**config.mk**
```make
export PLATFORM = ihp-sg13g2
export DESIGN_NAME = panda_risc_v_ifetch_axi_master
export DESIGN_NICKNAME = d
export VERILOG_FILES = /design/src/rtl/panda_risc_v_ifetch_axi_master.sv
export SDC_FILE = /design/constraint.sdc
export NUM_CORES = 1
export LEC_CHECK = 0
export BUFFER_PORTS_ARGS = -buffer_cell sg13g2_buf_2
export CAP_MARGIN = 20
export CORE_MARGIN = 17
export CORE_UTILIZATION = 50
export DETAILED_ROUTE_END_ITERATION = 8
export PLACE_DENSITY_LB_ADDON = 0.12
export SYNTH_ARGS = -nofsm -noshare
export SYNTH_HDL_FRONTEND = slang
export SYNTH_SLANG_ARGS = --single-unit
```
**constraint.sdc**
```tcl
create_clock -name aclk -period 1.7 [get_ports aclk]
set_input_delay 0.51 -clock aclk [delete_from_list [all_inputs] [get_ports aclk]]
set_output_delay 0.51 -clock aclk [all_outputs]
set_load 0.1 [all_outputs]
```
**src/rtl/panda_risc_v_ifetch_axi_master.sv**
```systemverilog
// Instruction-fetch AXI read master: issues single-beat reads for fetch PCs and returns
// instructions in order, silently consuming beats that belong to flushed fetches.
module panda_risc_v_ifetch_axi_master #(
    parameter int unsigned MAX_OUTSTANDING = 2,
    parameter int unsigned SIM_DELAY       = 1
) (
    input  logic        aclk,
    input  logic        arst,
    input  logic [31:0] fetch_req_pc,
    input  logic        fetch_req_valid,
    output logic        fetch_req_ready,
    input  logic        flush,
    output logic [31:0] fetch_resp_inst,
    output logic [31:0] fetch_resp_pc,
    output logic [1:0]  fetch_resp_err,
    output logic        fetch_resp_valid,
    input  logic        fetch_resp_ready,
    output logic [31:0] m_axi_araddr,
    output logic [1:0]  m_axi_arburst,
    output logic [7:0]  m_axi_arlen,
    output logic [2:0]  m_axi_arsize,
    output logic        m_axi_arvalid,
    input  logic        m_axi_arready,
    input  logic [31:0] m_axi_rdata,
    input  logic [1:0]  m_axi_rresp,
    input  logic        m_axi_rlast,
    input  logic        m_axi_rvalid,
    output logic        m_axi_rready
);
    localparam int unsigned CNT_W = $clog2(MAX_OUTSTANDING + 1);
    localparam int unsigned PTR_W = (MAX_OUTSTANDING > 1) ? $clog2(MAX_OUTSTANDING) : 1;

    logic [CNT_W-1:0] cnt;
    logic [CNT_W-1:0] discard_cnt;
    logic [PTR_W-1:0] wr_ptr;
    logic [PTR_W-1:0] rd_ptr;
    logic [31:0]      pc_fifo [MAX_OUTSTANDING];
    logic             fetch_hs;
    logic             r_hs;
    logic             discarding;
    logic             unused_ok;

    function automatic logic [PTR_W-1:0] ptr_inc(input logic [PTR_W-1:0] p);
        return (p == PTR_W'(MAX_OUTSTANDING - 1)) ? '0 : p + PTR_W'(1);
    endfunction

    // Single-beat INCR reads of one 32-bit word; rlast carries no information here.
    assign m_axi_arburst = 2'b01;
    assign m_axi_arlen   = 8'd0;
    assign m_axi_arsize  = 3'b010;
    assign unused_ok     = ^{m_axi_rlast, 32'(SIM_DELAY)};

    assign discarding       = (discard_cnt != '0);
    assign m_axi_rready     = ~arst & (discarding | fetch_resp_ready);
    assign r_hs             = m_axi_rvalid & m_axi_rready;
    assign fetch_req_ready  = (~m_axi_arvalid | m_axi_arready)
                            & ((cnt < CNT_W'(MAX_OUTSTANDING)) | r_hs)
                            & ~flush & ~arst;
    assign fetch_hs         = fetch_req_valid & fetch_req_ready;

    // Response path is a straight pass-through of the R channel, tagged with the FIFO head PC.
    assign fetch_resp_valid = ~arst & ~discarding & m_axi_rvalid;
    assign fetch_resp_inst  = m_axi_rdata;
    assign fetch_resp_err   = m_axi_rresp;
    assign fetch_resp_pc    = pc_fifo[rd_ptr];

    always_ff @(posedge aclk) begin
        if (arst) begin
            m_axi_arvalid <= 1'b0;
            m_axi_araddr  <= 32'd0;
            cnt           <= '0;
            discard_cnt   <= '0;
            wr_ptr        <= '0;
            rd_ptr        <= '0;
        end else begin
            if (fetch_hs) begin
                m_axi_arvalid <= 1'b1;
                m_axi_araddr  <= {fetch_req_pc[31:2], 2'b00};
            end else if (m_axi_arready) begin
                m_axi_arvalid <= 1'b0;
            end

            cnt <= cnt + CNT_W'(fetch_hs) - CNT_W'(r_hs);

            // A flush marks everything still outstanding as garbage; the beat taken this cycle is kept.
            if (flush) begin
                discard_cnt <= cnt - CNT_W'(r_hs);
            end else if (discarding && r_hs) begin
                discard_cnt <= discard_cnt - CNT_W'(1);
            end

            if (fetch_hs) begin
                wr_ptr <= ptr_inc(wr_ptr);
            end
            if (r_hs) begin
                rd_ptr <= ptr_inc(rd_ptr);
            end
        end
    end

    always_ff @(posedge aclk) begin
        if (fetch_hs) begin
            pc_fifo[wr_ptr] <= fetch_req_pc;
        end
    end

endmodule

```
==> out/results.ini, run 1 <==
[worst_hold_path]
hold_path_class=reg -> reg
worstHoldPathCells=2

[cts]
worstSkewPairLatency_ns=0.34
cts_sinks=102
ctsLongestPathBuffers=2
htreeDepth=4
cts_buffers=17
postCtsSetupBuffers=0
cts_hold_buf=0
clockRootBuffer=buf_4
cts.reportedPaths.clkPinSlew_ns=0.04
cts_tree=built

[power]
power_leakage_uw=0.429
p_per_area_nw_per_um2=672
ir_worst_vdd_mv=4.48

[route]
via_per_inst=5.03
drc=0
drt_iter0_drc=121
drt-total-wl_mm=14.8
dr.pass1.iters=4
antenna_left=0
wl_per_cell_um=23.9
via_count=3106

[yosys]
yosysSeqAreaShare_pct=58.4
synth_xor_area_share_pct=0.679
syn_inst=407
yosys.area.top_type_share_pct=58.4
synth_comb_area_leader=multiplexers
synth_compound_area_share_pct=4.14
synthMuxAreaShare_pct=20.8
ys_seq_elements=102
ys_top_cells_by_area=dfrbpq_1, mux2_1, buf_1
synth_warnings=1
yosys.area_share.simple_pct=8.23
post-synth-top-area-cell=dfrbpq_1
syn_avg_cell_area_um2=21.0
synth_area_um2=8550
ys_types=24

[die]
row_count=34
core_um2=16700
num_tap_cells=0
die_h_um=165
dieArea_um2=27200
die_w_um=165
start_util_pct=51.2
ios=189

[critical_path]
startpoint_type=input pin
crit_arrival_ns=1.12
crit_type=in -> out
ff2ff_path_depth=7
worstPathRequired_ns=1.19
critPathMaxFanout=4
end_kind=primary output

[global_route]
grt_pass1_vias=3514
grt_overflow=0
antenna_found_initial=0
grtUsageTotal_pct=7.60
grt_max_degree=17
grt_pass1_wl_mm=23.0

[placement]
port_buffers=104
place_congestion=0.522
dp_worst_setup_slack_ns=0.0423
dp_hpwl_mm=11.8
dp.cells=591

[finish]
layout_commonest_cell=tiehi
fin_nets=684
fillers=752
finalNonFillerCells=618
mostFrequentLayoutCells=tiehi, dfrbpq_1, mux2_1
syn_to_final_growth_pct=32.6
layout-drive-gt1-share_pct=25.4
n_antenna_cell=0
multiInputGateArea_um2=2920
seqCellArea_um2=5000

[sta]
worstMarginPinSlew_ns=0.227
slew_viol_final=0
fin_ws_ns=0.0717
slew_headroom_pct=90.9
drv_fanout=1
hold-worst-slack_ns=0.299
finalSetupViolations=0
fin_tns_setup_ns=0
finalHoldViolations=0
rsz0062_at_grt=no
min_period_ns=1.63
period_share_pct=95.8
fmax_mhz=614
clock-skew-final_ns=0.00334

[run_status]
status=complete, but fails checks
violations=fanout limit

[run]
cap_violations=0

path summary, 6_finish.rpt:
path,startpoint,endpoint,slack (ns)
max,arst,fetch_req_ready,0.07
min,m_axi_araddr[14]$_SDFFE_PP0P_,m_axi_araddr[14]$_SDFFE_PP0P_,0.30
max reg2reg,discard_cnt[1]$_SDFFE_PP0P_,m_axi_araddr[18]$_SDFFE_PP0P_,0.42
min reg2reg,m_axi_araddr[14]$_SDFFE_PP0P_,m_axi_araddr[14]$_SDFFE_PP0P_,0.30
through the flow:
| step | cell area [µm²] | power [µW] | utilization (%) |
|---|---|---|---|
| floorplan | 9400 | 5660 | - |
| global placement | 10800 | 6300 | 64.7 |
| detailed placement | 10800 | 6330 | 64.7 |
| CTS | 11300 | 7670 | 67.7 |
| global route | 11300 | 7890 | 67.9 |
| finish | 11300 | 7620 | 67.9 |
synthesized netlist by cell type:
| cell type | n |
|---|---|
| and3_1 | 1 |
| nand2_2 | 1 |
| a21oi_1 | 35 |
| nor2_1 | 6 |
| o21ai_1 | 4 |
| or2_1 | 2 |
| buf_4 | 1 |
| and2_1 | 2 |
| nor3_1 | 2 |
| xor2_1 | 2 |
| inv_1 | 1 |
| mux2_1 | 98 |
| tiehi | 1 |
| buf_8 | 7 |
| nor2b_1 | 2 |
| nand2b_2 | 2 |
| nand3_1 | 4 |
| dfrbpq_1 | 102 |
| nand2b_1 | 2 |
| nor3_2 | 1 |
| tielo | 1 |
| buf_1 | 64 |
| nand2_1 | 64 |
| xnor2_1 | 2 |
final cells by class:
| cell class | count | area share (%) |
|---|---|---|
| flip-flops and latches | 102 | 44.1 |
| clock buffers | 17 | 3.45 |
| inverters | 1 | 0.0480 |
| clock inverters | 10 | 0.480 |
| multi-input cells | 230 | 25.7 |
| tie cells | 117 | 7.49 |
| repair buffers | 141 | 18.7 |
repair_timing:
| action | CTS | global route |
|---|---|---|
| resized for setup | 13 | 6 |
| pin swaps | 0 | 0 |
| setup endpoints to repair | 29 | 5 |
| cloned | 0 | 0 |
worst max-delay path: stages:
cell	delay, ns
buf_2	0.07
nand2b_2	0.11
o21ai_1	0.11
buf_1	0.10
and2_2	0.13
buf_16	0.09
registers in the layout (all words and copies together), names as in the netlist, named ones only:
name,count
cnt,2
discard_cnt,2
m_axi_araddr,30
m_axi_arvalid,1
rd_ptr,1
pc_fifo,64
wr_ptr,1
kinds of logic after synthesis:
group / Yosys count
compound gates: 39
other cells: 2
simple gates: 89
xor+xnor: 4
buf+inv: 73
flops: 102
mux: 98
per-layer routing:
metal   wire [µm]  GRT usage [%]
Metal2       8230           19.1
Metal3       6480           12.0
Metal4         52         0.0508
Metal5          0              0
power by group:
part           internal [µW]  switching (µW)
combinational            999            1380
sequential              3800             140
clock                    728             568
No activity file was read; power rests on OpenSTA's default activity.
==> inputs of run 2 (changes only) <==
- CORE_UTILIZATION: 50 -> 51
- REMOVE_ABC_BUFFERS: not set -> 1
- SLEW_MARGIN: not set -> 20
==> run 2 against run 1 <==
  * The flow still finishes with violations (fanout limit)
  * Die area fell by 1.6%
  * Critical path depth down 1
  * Non-clock buffer count fell by 2
  * Final area is 0.90% lower
  * Clock power hardly changed
  * Utilization increased by 1.9 points
  * Combinational power down 2%
  * Worst setup slack worse by 0.0015 ns
  * Fmax is essentially flat
  * Count of clock-buffer cells in the layout is the same
==> out/results.ini, run 2 (synthesized netlist as in run 1, its figures left out) <==
[route]
drt_iter0_drc=104
antenna_left=0
via_per_inst=5.17
dr.pass1.iters=4
drt-total-wl_mm=16.5
wl_per_cell_um=26.8
via_count=3187
drc=0

[power]
power_leakage_uw=0.393
p_per_area_nw_per_um2=675
ir_worst_vdd_mv=5.82

[cts]
clockRootBuffer=buf_4
worstSkewPairLatency_ns=0.34
ctsLongestPathBuffers=2
cts.reportedPaths.clkPinSlew_ns=0.04
cts_buffers=17
cts_sinks=102
cts_hold_buf=0
htreeDepth=4
cts_tree=built

[sta]
clock-skew-final_ns=0.00379
fmax_mhz=614
slew_viol_final=0
drv_fanout=1
rsz0062_at_grt=no
min_period_ns=1.63
fin_ws_ns=0.0702
fin_tns_setup_ns=0
period_share_pct=95.9
finalHoldViolations=0
slew_headroom_pct=91.1
worstMarginPinSlew_ns=0.223
finalSetupViolations=0

[finish]
layout_commonest_cell=tiehi
n_antenna_cell=0
regMostFlops=pc_fifo
final_area_um2=11200
layout-drive-gt1-share_pct=24.2
fin_nets=682
largest_reg_flops=64
fillers=730
syn_to_final_growth_pct=31.4
largestRegisters=pc_fifo (64), m_axi_araddr (30)
mostFrequentLayoutCells=tiehi, dfrbpq_1, mux2_1

[worst_hold_path]
hold_path_class=reg -> reg
worstHoldPathCells=2
worstHoldEndpoint=m_axi_araddr[30]$_SDFFE_PP0P_
worstHoldStart=m_axi_araddr[30]$_SDFFE_PP0P_

[die]
start_util_pct=53.1
dieArea_um2=26700
die_h_um=164
row_count=33
ios=189
die_w_um=164
num_tap_cells=0
core_um2=16100

[placement]
placed_area_um2=10700
dp_hpwl_mm=13.2
port_buffers=104
dp_worst_setup_slack_ns=0.0156
place_congestion=0.505

[critical_path]
end_kind=primary output
startpoint_type=input pin
worstPathCellList=buf_2 -> nand2b_2 -> o21ai_1 -> and2_1 -> buf_16
r2r_end=pc_fifo[0][4]$_DFFE_PP_
cp_num_buf_inv=2
worstPathRequired_ns=1.19
ff2ff_path_depth=6
r2r_start=discard_cnt[0]$_SDFFE_PP0P_
crit_type=in -> out
critPathMaxFanout=3
crit_arrival_ns=1.12
rrSetupSlack_ns=0.44
cpLargestDelayFamily=simple AND/OR/NAND/NOR gates
slowest_stage=and2_1
slowest_delay_ns=0.17

[global_route]
grt_pass1_vias=3650
grtUsageTotal_pct=8.40
grt_overflow=0
antenna_found_initial=0
grt_pass1_wl_mm=24.7
grt_max_degree=17

[run]
cap_violations=0

[run_status]
violations=fanout limit
status=complete, but fails checks

[run 2: cell count changes in the layout (fill, tap and decap cells not counted), sizes merged]
cell	before	now
buf	158	156
[run 2: per-layer routing]
layer	up-vias	GRT usage (%)	wire length [µm]
Metal1	1699	-	-
Metal2	1407	20.2	8940
Metal3	51	12.8	6800
Metal4	30	0	126
Metal5	-	1.28	677
[run 2: how the worst max path moves through the flow]
| stage | from | endpoint | slack [ns] | cells after the start |
|---|---|---|---|---|
| after floorplan | arst | pc_fifo[0][0]$_DFFE_PP_ | -0.42 | 5 |
| after global routing | register | fetch_resp_pc[18] | 0.003 | 4 |
| after global placement | arst | pc_fifo[0][5]$_DFFE_PP_ | 0.02 | 7 |
| after CTS | register | fetch_resp_pc[15] | 0.02 | 4 |
| after detailed placement | arst | pc_fifo[0][16]$_DFFE_PP_ | 0.02 | 7 |
| final | arst | fetch_req_ready | 0.07 | 5 |
[run 2: report_power, final]
part | switching [µW] | total (µW) | internal, µW
sequential | 146 | 3950 | 3800
clock | 581 | 1310 | 728
combinational | 1370 | 2330 | 960
total | 2100 | 7590 | 5490
[run 2: repair_timing]
action,CTS,global route
endpoints found under the setup margin,20,9
resized for setup,8,7
gates cloned,0,0
setup buffers,0,0
[run 2: final cells by class]
type	instances	area, µm²	share of cell area, %
Clock buffer	17	392	3.49
Tie cell	117	849	7.55
Clock inverter	10	54.4	0.484
Sequential cell	102	5000	44.5
Timing Repair Buffer	139	2040	18.2
Multi-Input combinational cell	230	2900	25.8
Inverter	1	5.44	0.0484
[run 2: worst min-delay path, cell delays in order (launching register included)]
cell      delay, ns
dfrbpq_1       0.18
nand2_1        0.03
a21oi_1        0.05
[run 2: stage by stage]
step	hold slack [ns]	total power [µW]	cells	utilization [%]
detailed placement	0.289	6300	589	66.7
finish	0.299	7590	616	69.8
CTS	0.300	7630	616	69.7
floorplan	0.288	5470	450	-
global placement	0.285	6260	589	66.7
global route	0.315	7840	616	69.8
